File: src/rtl/uart_tx_fifo_reader.sv
// uart_tx_fifo_reader
//
// UART transmit engine that drains a first-word-fall-through FIFO and
// serialises each byte onto the tx line. Frame: 1 start bit, 8 data bits
// LSB first, an optional parity bit, 1 stop bit. One byte is popped per frame.
//
// Ports:
//   clk          - single clock
//   rst          - asynchronous, active-high reset
//   fifo_ren     - FIFO pop strobe (combinational)
//   fifo_dout    - FIFO head data, valid whenever fifo_empty_n is high
//   fifo_empty_n - FIFO holds at least one word
//   tx           - serial line, idle high (registered)
//   tx_busy      - high while a frame is on the line (registered)
//   tx_done      - one-cycle pulse in the first idle cycle after a stop bit
//
// FIFO handshake: the head word is consumed on a rising clk edge where
// fifo_ren is high; fifo_ren only rises in IDLE with fifo_empty_n high,
// and fifo_dout is captured on that same edge.
module uart_tx_fifo_reader #(
    parameter int    baud_div         = 868,
    parameter string parity_mode      = "none",
    parameter int    simulation_delay = 1
) (
    input  logic       clk,
    input  logic       rst,
    output logic       fifo_ren,
    input  logic [7:0] fifo_dout,
    input  logic       fifo_empty_n,
    output logic       tx,
    output logic       tx_busy,
    output logic       tx_done
);

    localparam int               cnt_w      = $clog2(baud_div - 1) + 1;
    localparam logic [cnt_w-1:0] cnt_last   = cnt_w'(baud_div - 1);
    localparam bit               has_parity = (parity_mode != "none");
    localparam bit               odd_parity = (parity_mode == "odd");

    // simulation_delay belongs to the behavioural model of this block; the
    // synthesizable model updates its registers with zero delay. The named
    // scope below only appears in an elaborated design built with an
    // out-of-range configuration, which makes such a build easy to spot.
    if (baud_div < 2 || simulation_delay < 0) begin : g_illegal_config
    end

    typedef enum logic [2:0] {
        st_idle,
        st_start,
        st_data,
        st_parity,
        st_stop
    } state_t;

    state_t           state;
    logic [cnt_w-1:0] bit_cnt;
    logic [2:0]       bit_idx;
    logic [7:0]       shreg;
    logic [7:0]       byte_q;
    logic             bit_end;
    logic             par_bit;

    assign bit_end  = (bit_cnt == cnt_last);
    // Parity comes from the byte as popped; shreg is destroyed by shifting.
    assign par_bit  = odd_parity ? ~^byte_q : ^byte_q;
    assign fifo_ren = (state == st_idle) & fifo_empty_n & ~rst;

    // tx is registered, so each transition loads the level of the bit that
    // the next state drives.
    always_ff @(posedge clk or posedge rst) begin
        if (rst) begin
            state   <= st_idle;
            bit_cnt <= '0;
            bit_idx <= '0;
            shreg   <= '0;
            byte_q  <= '0;
            tx      <= 1'b1;
            tx_busy <= 1'b0;
            tx_done <= 1'b0;
        end else begin
            tx_done <= 1'b0;
            case (state)
                st_idle: begin
                    bit_cnt <= '0;
                    if (fifo_empty_n) begin
                        shreg   <= fifo_dout;
                        byte_q  <= fifo_dout;
                        bit_idx <= '0;
                        tx      <= 1'b0;
                        tx_busy <= 1'b1;
                        state   <= st_start;
                    end
                end
                st_start: begin
                    if (bit_end) begin
                        bit_cnt <= '0;
                        tx      <= shreg[0];
                        state   <= st_data;
                    end else begin
                        bit_cnt <= bit_cnt + 1'b1;
                    end
                end
                st_data: begin
                    if (bit_end) begin
                        bit_cnt <= '0;
                        shreg   <= shreg >> 1;
                        if (bit_idx == 3'd7) begin
                            if (has_parity) begin
                                tx    <= par_bit;
                                state <= st_parity;
                            end else begin
                                tx    <= 1'b1;
                                state <= st_stop;
                            end
                        end else begin
                            bit_idx <= bit_idx + 3'd1;
                            tx      <= shreg[1];
                        end
                    end else begin
                        bit_cnt <= bit_cnt + 1'b1;
                    end
                end
                st_parity: begin
                    if (bit_end) begin
                        bit_cnt <= '0;
                        tx      <= 1'b1;
                        state   <= st_stop;
                    end else begin
                        bit_cnt <= bit_cnt + 1'b1;
                    end
                end
                st_stop: begin
                    if (bit_end) begin
                        bit_cnt <= '0;
                        tx_busy <= 1'b0;
                        tx_done <= 1'b1;
                        state   <= st_idle;
                    end else begin
                        bit_cnt <= bit_cnt + 1'b1;
                    end
                end
                default: begin
                    bit_cnt <= '0;
                    tx      <= 1'b1;
                    tx_busy <= 1'b0;
                    state   <= st_idle;
                end
            endcase
        end
    end

endmodule

File: config.mk
export PLATFORM = ihp-sg13g2
export DESIGN_NAME = uart_tx_fifo_reader
export DESIGN_NICKNAME = d
export VERILOG_FILES = /design/src/rtl/uart_tx_fifo_reader.sv
export SDC_FILE = /design/constraint.sdc
export NUM_CORES = 1
export LEC_CHECK = 0
export BUFFER_PORTS_ARGS = -buffer_cell sg13g2_buf_2
export CAP_MARGIN = 10
export CORE_MARGIN = 22
export CORE_UTILIZATION = 58
export DETAILED_ROUTE_END_ITERATION = 8
export HOLD_SLACK_MARGIN = 0.05
export PLACE_DENSITY_LB_ADDON = 0.05
export SETUP_SLACK_MARGIN = 0.5
export SKIP_LAST_GASP = 1
export SLEW_MARGIN = 20
export SYNTH_ARGS = -nofsm -noshare
export SYNTH_HDL_FRONTEND = slang
export SYNTH_SLANG_ARGS = --single-unit
File: constraint.sdc
create_clock -name clk -period 1.25 [get_ports clk]
set_input_delay 0.0625 -clock clk [delete_from_list [all_inputs] [get_ports clk]]
set_output_delay 0.0625 -clock clk [all_outputs]
set_load 0.005 [all_outputs]
==> results of run 1 <==
==> report_power, final <==
part	switching (mW)	internal [mW]
Combinational	0.151	0.193
Clock	0.182	0.107
Sequential	0.0614	1.39
==> layer usage <==
metal   vias to the layer above  GRT usage (%)
Metal1                      620              -
Metal2                      529           13.1
Metal3                       46           8.31
Metal4                        0          0.119
Metal5                        -              0
==> flip-flops by register name (all words and copies together) (netlist names) <==
signal / cells
shreg: 8
tx: 1
bit_idx: 3
tx_busy: 1
bit_cnt: 11
tx_done: 1
state: 3
==> critical path, stage by stage (launching register included) <==
cell and delay, ps:
dfrbpq_2 210, and4_1 170, nand4_1 150, a21oi_2 110, buf_8 100, mux2_1 150
==> placed cells by master, fill, tap and decap left out, types with 3 or more instances in the layout <==
cell type  instances
buf_2             31
buf_1             21
dfrbpq_1          15
mux2_1            13
dfrbpq_2          13
inv_1             10
nor2_2            10
nor2_1             9
o21ai_1            8
nand4_1            6
xor2_1             6
xnor2_1            5
nand2_1            4
nand3_1            4
nor3_2             3
nand2b_1           3
a221oi_1           3
buf_8              3
==> cell families after synthesis <==
kind of cell	after synthesis
simple gates	57
buf+inv	15
flops	28
xor+xnor	11
mux	13
compound gates	17
==> what timing repair did <==
item,in CTS,in global routing
cloned,0,0
endpoints found under the hold margin,1,0
setup endpoints to repair,29,29
pin swaps,18,8
setup buffers,21,7
resized for setup,29,13
hold buffers,1,0
==> worst min-delay path by stage <==
stage / startpoint / endpoint / slack [ps] / cells past startpoint
after floorplan: rst / fifo_ren / 150 / 1
after global placement: fifo_dout[7] / shreg[7] / 230 / 3
after detailed placement: fifo_dout[7] / shreg[7] / 230 / 3
after CTS: fifo_dout[0] / shreg[0] / 70 / 3
after global routing: fifo_empty_n / tx_busy / 60 / 3
final: fifo_empty_n / tx_busy / 80 / 3
==> area by class of cell <==
| cell class | instances | share of cell area, % |
|---|---|---|
| Sequential cell | 28 | 43.5 |
| Multi-Input combinational cell | 98 | 37.4 |
| Timing Repair Buffer | 50 | 15.1 |
| Clock buffer | 8 | 2.09 |
| Inverter | 11 | 1.92 |
==> metrics by stage <==
step / std cells / util (%) / power [mW] / hold slack, ps
6_report: 195 / 75.3 / 2.09 / 81.2
5_1_grt: 195 / 75.3 / 2.16 / 64.4
4_1_cts: 188 / 72.8 / 2.04 / 66.6
3_5_place_dp: 158 / 64.2 / 1.69 / 226
3_3_place_gp: 158 / 64.2 / 1.69 / 225
2_1_floorplan: 141 / - / 1.63 / 154
==> results.tsv, run 1 <==
stage	metric	value	unit
sta	fin crit share	80.0	%
cts	Clock Sinks	28	
yosys	multiplexer area fraction after synthesis	9.15	%
sta	worst slew margin relative to its limit	90.0	%
finish	diode count	0	
yosys	Simple-Gate Fraction of Synth Area	20.3	%
yosys	mapped cell area	0.00258	mm2
yosys	most frequent cell after synthesis	dfrbpq_1	
sta	Tmin final	1000	ps
grt	global-route wire length before repair	6.92	mm
place	PortBufs	14	
yosys	cell taking the most area after synthesis	dfrbpq_1	
floorplan	Tapcells	0	
cts	CTS clk-pin slew, worst paths	80	ps
yosys	yosys warns	1	
finish	Design Area, Final	0.00321	mm2
route	Starting DRT DRC Count	45	
grt	vias in the first global route	1197	
route	Metal4 wire length	252	um
route	Vias/cell	6.13	
sta	pins over their fanout limit	0	
grt	largest net degree at the start of global routing	9	
finish	Nets	205	
critical_path	CP startpoint kind	register	
cts	Max clock buf depth	2	
route	Post-Route WL	4.39	mm
route	via count	1195	
floorplan	CORE AREA	0.00426	mm2
grt	grt ovf	0	
route	Top Layer Used	Metal4	
sta	Setup Skew	7.44	ps
floorplan	die area	0.0122	mm2
sta	final number of hold-violating endpoints	0	
critical_path	worst r2r path cells	5	
critical_path	Worst EP arrival	1100	ps
yosys	largest family of logic cells by synthesized area	simple AND/OR/NAND/NOR gates	
run_status	status	finished, final reports clean	
cts	H-tree Lvls	2	
floorplan	io pins	15	
place	HPWL after detailed placement	2.84	mm
sta	Tightest Pin Transition	250	ps
place	GP Congestion	0.506	
critical_path	flop2flop setup slack	250	ps
critical_path	Req. time, crit path	1350	ps
hold_path	Hold Path Class	primary input to register	
critical_path	worst r2r dst	shreg[5]	
finish	Reg area	0.00140	mm2
cts	CTS tree	done	
sta	Slew Limit Fails	0	
yosys	post-synthesis xor/xnor area fraction	6.19	%
floorplan	Initial Utilization	60.6	%
pwr	Pwr per Cell Area	651	mW/mm2
finish	ratio of cells with drive above 1 in the final layout	37.9	%
yosys	Yosys top cell area share	53.2	%
critical_path	worst setup path endpoint	shreg[5]	
place	Setup WS pre-CTS	100	ps
route	DRT Pass-1 Iters	4	
critical_path	CP Launch Point	bit_cnt[6]	
floorplan	Cell Rows	17	
sta	RSZ-0062 raised after global routing	yes	
sta	Setup-failing EPs final	0	
route	Final ANT Viol Nets	0	
pwr	maximum vdd drop	6.95	mV
yosys	top cells by area, synth	dfrbpq_1 53%, mux2_1 9.1%, nor2_1 5.3%	
yosys	sequential-to-total area share from yosys stat	53.2	%
floorplan	DIE HEIGHT	111	um
finish	Syn-to-layout area delta	24.3	%
sta	f_max	999	MHz
finish	fillers	175	
place	area post-placement	0.00273	mm2
job	Max Cap Viol	0	
cts	Root Driver	buf_2	
critical_path	critical path capture point type	register	
yosys	Synth cell types	27	
yosys	Commonest cells post-synth	28 x dfrbpq_1, 19 x nor2_1, 13 x mux2_1, 11 x inv_1, 8 x o21ai_1	
route	Routed WL per cell	22.5	um
yosys	Post-Syn Nets	152	
pwr	Leak	87.7	nW
yosys	Mapped Cells	141	
finish	multi-input logic area	0.00120	mm2
critical_path	CP max FO	8	
yosys	Compound-Gate Fraction of Synth Area	7.04	%
critical_path	Worst R2R Start	bit_cnt[6]	
floorplan	die width	111	um
grt	initial antenna violation count	0	
cts	worst-skew pair later-pin latency	210	ps
critical_path	critical path class	register to register	
route	DR WL Metal3	2.02	mm
yosys	Synth Flop Type	dfrbpq_1	
route	# DRC	0	
sta	slack of the critical path	249	ps
grt	total track usage	5.22	%
yosys	post-synthesis register bit count	28	
yosys	Mapped Avg Cell Area	18.3	um2
cts	TritonCTS Buffers	5	
sta	Setup TNS	0	ps
route	Metal2 Wirelength	2.11	mm
(Power assumes the default switching activity.)
==> run 2: changes to the inputs <==
ABC_AREA = 1   (was unset)
CORE_UTILIZATION = 52   (was 58)
clock period = 0.9 ns   (was 1.25 ns; I/O delays follow)
==> run 2 against run 1 <==
Compared with the run above:
- the flow now finishes with violations (setup timing)
- clock skew is essentially flat
- hold slack lost 62 ps
- wire length grew 5.0%
- register-to-register slack worse by 360 ps
- total power increased by 5.8%
- cell count rose by 27%
- synthesized cell count grew 23%
- sequential power increased by 13%
- clock-buffer cell count stayed put
==> results.tsv, run 2 <==
stage	metric	value	unit	change
critical_path	CP startpoint kind	register		unchanged
sta	final number of hold-violating endpoints	0		unchanged
critical_path	flop2flop setup slack	-110	ps	was 250 ps
pwr	sw frac	13.7	%	was 18.9%
critical_path	cell depth of the worst setup path	8		was 5
yosys	Post-Syn Nets	185		was 152
finish	commonest non-fill, non-tap cell in the layout	buf_1		was buf_2
cts	Max clock buf depth	2		unchanged
floorplan	CORE AREA	0.00480	mm2	was 0.00426 mm2
place	PortBufs	14		unchanged
critical_path	Worst R2R Start	bit_cnt[6]		unchanged
job	Max Cap Viol	0		unchanged
sta	worst slew margin relative to its limit	91.0	%	was 90.0%
finish	Final Util	70.4	%	was 75.3%
route	DRT Pass-1 Iters	4		unchanged
pwr	Comb power frac	2.2	%	was 16.5%
floorplan	die width	115	um	was 111 um
sta	fin crit share	112	%	was 80.0%
sta	RSZ-0062 raised after global routing	yes		unchanged
cts	TritonCTS Buffers	5		unchanged
critical_path	CP max FO	5		was 8
floorplan	io pins	15		unchanged
route	Metal2 Wirelength	2.78	mm	was 2.11 mm
grt	global-route wire length before repair	7.35	mm	was 6.92 mm
pwr	Tot Pwr	2.21	mW	was 2.09 mW
finish	top flop regs	bit_cnt: 11 flops, shreg: 8 flops		unchanged
critical_path	critical-path cell list	nand2_2, buf_2, nor2_2, nand3_1, nand2_2, buf_2, nand2b_1, nor2_2		was and4_1, nand4_1, a21oi_2, buf_8, mux2_1
sta	f_max	994	MHz	was 999 MHz
route	Post-Route WL	4.61	mm	was 4.39 mm
finish	most flop-heavy register	bit_cnt		unchanged
route	Vias/cell	5.34		was 6.13
yosys	Yosys top cell area share	52.6	%	was 53.2%
yosys	yosys warns	1		unchanged
yosys	mapped cell area	0.00261	mm2	was 0.00258 mm2
yosys	Synth cell types	23		was 27
place	HPWL after detailed placement	3.35	mm	was 2.84 mm
sta	slack of the critical path	-106	ps	was 249 ps
route	Final ANT Viol Nets	0		unchanged
yosys	Commonest cells post-synth	29 x nand2_1, 28 x dfrbpq_1, 20 x inv_1, 18 x nor2_1, 15 x o21ai_1		was 28 x dfrbpq_1, 19 x nor2_1, 13 x mux2_1, 11 x inv_1, 8 x o21ai_1
route	# DRC	0		unchanged
floorplan	Tapcells	0		unchanged
grt	grt ovf	0		unchanged
pwr	Clock Power Share	23.5	%	was 13.9%
cts	H-tree Lvls	2		unchanged
pwr	Pwr per Cell Area	653	mW/mm2	was 651 mW/mm2
pwr	maximum vdd drop	5.37	mV	was 6.95 mV
sta	Setup-failing EPs final	20		was 0
critical_path	worst setup path endpoint	bit_cnt[9]		was shreg[5]
yosys	top cells by area, synth	dfrbpq_1 53%, nand2_1 8.1%, o21ai_1 5.2%		was dfrbpq_1 53%, mux2_1 9.1%, nor2_1 5.3%
route	Starting DRT DRC Count	40		was 45
cts	worst-skew pair later-pin latency	200	ps	was 210 ps
finish	ratio of cells with drive above 1 in the final layout	35.5	%	was 37.9%
sta	Tmin final	1010	ps	was 1000 ps
critical_path	worst r2r path cells	8		was 5
critical_path	Worst EP arrival	1100	ps	about the same
yosys	sequential-to-total area share from yosys stat	52.6	%	was 53.2%
critical_path	worst r2r dst	bit_cnt[9]		was shreg[5]
pwr	Seq pwr share	74.3	%	was 69.6%
critical_path	critical path capture point type	register		unchanged
grt	vias in the first global route	1294		was 1197
finish	Nets	258		was 205
yosys	Mapped Cells	174		was 141
cts	Clock Sinks	28		unchanged
yosys	Synth Flop Type	dfrbpq_1		unchanged
finish	commonest cells after routing, fill and taps aside	42 x buf_1, 27 x buf_2, 26 x nand2_1, 17 x dfrbpq_1, 15 x o21ai_1		was 31 x buf_2, 21 x buf_1, 15 x dfrbpq_1, 13 x mux2_1, 13 x dfrbpq_2
sta	Slew Limit Fails	0		unchanged
route	via count	1325		was 1195
critical_path	critical path class	register to register		unchanged
finish	diode count	0		unchanged
cts	CTS tree	done		unchanged
floorplan	DIE HEIGHT	115	um	was 111 um
grt	initial antenna violation count	0		unchanged
route	DR WL Metal3	1.74	mm	was 2.02 mm
run_status	status	finished with violations		was finished, final reports clean
run_status	violated checks	setup timing		
finish	max reg flops	11		unchanged
critical_path	Crit path max-delay family	simple AND/OR/NAND/NOR gates		unchanged
floorplan	Cell Rows	18		was 17
route	Metal4 wire length	84	um	was 252 um
pwr	Leak	109	nW	was 87.7 nW
place	GP Congestion	0.491		was 0.506
cts	CTS clk-pin slew, worst paths	60	ps	was 80 ps
floorplan	die area	0.0132	mm2	was 0.0122 mm2
sta	Tightest Pin Transition	225	ps	was 250 ps
grt	total track usage	5.13	%	was 5.22%
pwr	Int Power	1.91	mW	was 1.69 mW
grt	largest net degree at the start of global routing	9		unchanged
sta	Setup Skew	7.92	ps	was 7.44 ps
critical_path	Req. time, crit path	990	ps	was 1350 ps
critical_path	crit-path max cell delay	210	ps	about the same
pwr	Switch Pwr	0.302	mW	was 0.394 mW
hold_path	Hold Path Class	primary input to register		unchanged
cts	Root Driver	buf_4		was buf_2
yosys	Mapped Avg Cell Area	15.0	um2	was 18.3 um2
critical_path	WP buf/inv	2		was 1
critical_path	CP Launch Point	bit_cnt[6]		unchanged
yosys	most frequent cell after synthesis	nand2_1		was dfrbpq_1
yosys	cell taking the most area after synthesis	dfrbpq_1		unchanged
sta	pins over their fanout limit	0		unchanged
floorplan	Initial Utilization	54.3	%	was 60.6%
yosys	post-synthesis register bit count	28		unchanged
route	Routed WL per cell	18.6	um	was 22.5 um
critical_path	slowest cell on the critical path	dfrbpq_1		was dfrbpq_2
finish	fillers	229		was 175
finish	Syn-to-layout area delta	29.7	%	was 24.3%
place	Setup WS pre-CTS	-88.3	ps	was 100 ps
==> run 2: metrics by stage <==
step           cell area [um2]  TNS, ps  hold slack [ps]  cells
2_1_floorplan             2690    -68.0              112    174
3_3_place_gp              3050     -226              224    221
3_5_place_dp              3050     -429              226    221
4_1_cts                   3260     -404             12.1    239
5_1_grt                   3380    -3090             18.6    248
6_report                  3380     -869             18.9    248
==> run 2: kinds of logic (layout without fill, tap and decap cells) <==
group                  Yosys count  after routing  share of synthesized area (%)
flip-flops                      28             28                           52.6
buffers and inverters           24             98                           6.13
XOR/XNOR                         1              1                          0.557
AND/OR/NAND/NOR                100            100                           33.4
AO/OA/AOI/OAI                   21             21                           7.31
==> run 2: worst min-delay path by stage <==
stage	slack, ps	cells past startpoint	to	start
after floorplan	110	1	fifo_ren	rst
after global placement	220	3	shreg[7]	fifo_dout[7]
after detailed placement	230	3	shreg[7]	fifo_dout[7]
after CTS	10	3	shreg[7]	fifo_dout[7]
after global routing	20	3	shreg[7]	fifo_dout[7]
final	20	3	shreg[7]	fifo_dout[7]
==> run 2: worst reg2reg max path, delay by kind of cell (launching register included) <==
kind,cells,stage delay [ps]
flops,1,210
simple gates,6,500
buf+inv,2,190
==> run 2: power by group through the flow <==
| stage | Combinational (mW) | Sequential (mW) | Clock (mW) |
|---|---|---|---|
| after floorplan | 0.0237 | 1.66 | 0 |
| after global placement | 0.0474 | 1.66 | 0 |
| after detailed placement | 0.0485 | 1.66 | 0 |
| after CTS | 0.0488 | 1.64 | 0.532 |
| after global routing | 0.0538 | 1.64 | 0.571 |
| final | 0.0482 | 1.64 | 0.519 |
==> run 2: final cells by class <==
cell class                      count  area (um2)  share of cell area (%)
Sequential cell                    28        1390                    41.2
Multi-Input combinational cell    122        1190                    35.1
Timing Repair Buffer               68         557                    16.5
Inverter                           22         151                    4.46
Clock buffer                        8        94.3                    2.79
==> run 2: layer usage <==
metal | global-route usage, % | vias to the layer above | part of all wire, %
Metal5 | 0 | - | 0
Metal3 | 7.13 | 14 | 38
Metal2 | 14.4 | 581 | 60
Metal4 | 0 | 0 | 1.8
Metal1 | - | 730 | -
==> run 2: what timing repair did <==
item	in CTS	in global routing
pin swaps	11	14
resized for setup	13	19
hold endpoints to repair	1	1
setup buffers	10	9
cloned	0	0
setup endpoints to repair	32	32
==> run 3: changes to the inputs <==
RECOVER_POWER = 100   (was unset)
==> run 3 against run 2 <==
Compared with the run above:
- the flow still finishes with violations (setup timing)
- die area unchanged
- sequential power about the same
- register-to-register slack about the same
- clock power down 0.8%
- combinational power down 4.4%
- core utilization down 0.38 points
- final area down 0.54%
==> results.tsv, run 3 (synthesis gave the netlist of run 2 again) <==
stage	metric	value	unit	change
critical_path	Worst EP arrival	1090	ps	was 1100 ps
pwr	Tot Pwr	2.20	mW	was 2.21 mW
sta	Slew Limit Fails	0		unchanged
pwr	Switch Pwr	0.297	mW	was 0.302 mW
floorplan	die width	115	um	unchanged
route	DRT Pass-1 Iters	4		unchanged
pwr	Pwr per Cell Area	655	mW/mm2	was 653 mW/mm2
finish	top flop regs	bit_cnt: 11 flops, shreg: 8 flops		unchanged
floorplan	io pins	15		unchanged
critical_path	CP startpoint kind	register		unchanged
job	Max Cap Viol	0		unchanged
grt	grt ovf	0		unchanged
sta	Setup TNS	-749	ps	was -869 ps
hold_path	Hold Path Class	primary input to register		unchanged
sta	f_max	1010	MHz	was 994 MHz
cts	TritonCTS Buffers	5		unchanged
sta	Hold WS	18.6	ps	was 18.9 ps
sta	RSZ-0062 raised after global routing	yes		unchanged
sta	Tmin final	993	ps	was 1010 ps
run_status	status	finished with violations		unchanged
cts	Max clock buf depth	2		unchanged
route	Routed WL per cell	18.5	um	was 18.6 um
place	HPWL after detailed placement	3.35	mm	unchanged
run_status	violated checks	setup timing		unchanged
pwr	Comb power frac	2.1	%	was 2.2%
sta	final number of hold-violating endpoints	0		unchanged
critical_path	slowest cell on the critical path	dfrbpq_1		unchanged
pwr	sw frac	13.5	%	was 13.7%
critical_path	Crit path max-delay family	simple AND/OR/NAND/NOR gates		unchanged
sta	Setup-failing EPs final	20		unchanged
sta	Tightest Pin Transition	230	ps	was 225 ps
critical_path	crit-path max cell delay	200	ps	was 210 ps
sta	fin crit share	110	%	was 112%
route	# DRC	0		unchanged
pwr	Int Power	1.91	mW	about the same
place	PortBufs	14		unchanged
critical_path	critical path class	register to register		unchanged
finish	multi-input logic area	0.00119	mm2	unchanged
floorplan	die area	0.0132	mm2	unchanged
cts	CTS clk-pin slew, worst paths	50	ps	was 60 ps
finish	commonest non-fill, non-tap cell in the layout	buf_1		unchanged
place	GP Congestion	0.491		unchanged
sta	Setup Skew	6.17	ps	was 7.92 ps
floorplan	Cell Rows	18		unchanged
cts	Root Driver	buf_4		unchanged
cts	worst-skew pair later-pin latency	200	ps	about the same
finish	Syn-to-layout area delta	29.0	%	was 29.7%
critical_path	critical path capture point type	register		unchanged
critical_path	WP buf/inv	2		unchanged
grt	global-route wire length before repair	7.35	mm	unchanged
finish	commonest cells after routing, fill and taps aside	47 x buf_1, 26 x nand2_1, 22 x buf_2, 17 x dfrbpq_1, 15 x o21ai_1		was 42 x buf_1, 27 x buf_2, 26 x nand2_1, 17 x dfrbpq_1, 15 x o21ai_1
grt	largest net degree at the start of global routing	9		unchanged
floorplan	Tapcells	0		unchanged
critical_path	CP max FO	5		unchanged
finish	diode count	0		unchanged
route	Vias/cell	5.34		unchanged
sta	pins over their fanout limit	0		unchanged
pwr	Seq pwr share	74.5	%	was 74.3%
route	Final ANT Viol Nets	0		unchanged
finish	max reg flops	11		unchanged
sta	slack of the critical path	-93.0	ps	was -106 ps
floorplan	CORE AREA	0.00480	mm2	unchanged
route	via count	1325		unchanged
finish	Final Util	70.0	%	was 70.4%
pwr	Clock Power Share	23.4	%	was 23.5%
finish	fillers	231		was 229
floorplan	DIE HEIGHT	115	um	unchanged
critical_path	Req. time, crit path	990	ps	about the same
floorplan	Initial Utilization	54.3	%	unchanged
pwr	Leak	109	nW	about the same
critical_path	critical-path cell list	nand2_2, buf_2, nor2_2, nand3_1, nand2_2, buf_2, nand2b_1, nor2_2		unchanged
finish	Reg area	0.00139	mm2	unchanged
cts	H-tree Lvls	2		unchanged
cts	Clock Sinks	28		unchanged
finish	most flop-heavy register	bit_cnt		unchanged
grt	initial antenna violation count	0		unchanged
route	Post-Route WL	4.58	mm	was 4.61 mm
grt	total track usage	5.13	%	unchanged
pwr	maximum vdd drop	5.24	mV	was 5.37 mV
finish	Nets	258		unchanged
cts	CTS tree	done		unchanged
finish	ratio of cells with drive above 1 in the final layout	33.1	%	was 35.5%
route	Starting DRT DRC Count	44		was 40
grt	vias in the first global route	1294		unchanged
sta	worst slew margin relative to its limit	90.8	%	was 91.0%
## run 3: cell count changes in the layout (fill, tap and decap cells not counted)
cell	change
buf_1	+5
inv_1	+1
buf_2	-5
inv_4	-2
inv_2	+1
## run 3: power by group through the flow
stage               logic [mW]  clock network (mW)  registers (mW)
floorplan               0.0237                   0            1.66
global placement        0.0474                   0            1.66
detailed placement      0.0485                   0            1.66
CTS                     0.0488               0.532            1.64
global route            0.0515               0.571            1.64
finish                  0.0461               0.515            1.64
## run 3: final timing paths
| path | from | endpoint | slack [ps] | cells past startpoint |
|---|---|---|---|---|
| worst max-delay path | bit_cnt[6] | bit_cnt[9] | -90 | 8 |
| worst min-delay path | fifo_dout[7] | shreg[7] | 20 | 3 |
| worst max register to register | bit_cnt[6] | bit_cnt[9] | -90 | 8 |
| worst min register to register | shreg[4] | shreg[4] | 300 | 2 |
| max in group asynchronous | rst | bit_cnt[9] | 400 | 3 |
| min in group asynchronous | rst | state[0] | 200 | 2 |
## run 3: area by class of cell
| cell class | count | share of cell area, % |
|---|---|---|
| clock buffer | 8 | 2.81 |
| timing repair buffer | 68 | 16.3 |
| sequential | 28 | 41.4 |
| inverter | 22 | 4.21 |
| multi-input combinational | 122 | 35.3 |
## run 3: metal layers
layer	vias up	share of wire [%]	routed length (um)	GRT usage (%)
Metal5	-	0	0	0
Metal1	731	-	-	-
Metal4	0	1.9	87	0
Metal3	18	38	1740	7.13
Metal2	576	60	2750	14.4
## run 3: through the flow
step | setup slack [ps] | instance area [um2] | std cells
after floorplan | -9.62 | 2690 | 174
after global placement | -55.4 | 3050 | 221
after detailed placement | -88.3 | 3050 | 221
after CTS | -61.8 | 3260 | 239
after global routing | -185 | 3360 | 248
final | -93.0 | 3360 | 248
## run 3: repair_timing
item | 4_1_cts | 5_1_grt
pin swaps | 11 | 14
gates cloned | 0 | 0
endpoints found under the hold margin | 1 | 1
gates resized for setup | 13 | 19
setup buffers | 10 | 9
endpoints found under the setup margin | 32 | 32
## run 3: worst reg2reg max path, delay by kind of cell, from the launching register on
kind | cells | stage delay, ps
buffers and inverters | 2 | 190
DFF | 1 | 200
and+or+nand+nor | 6 | 490
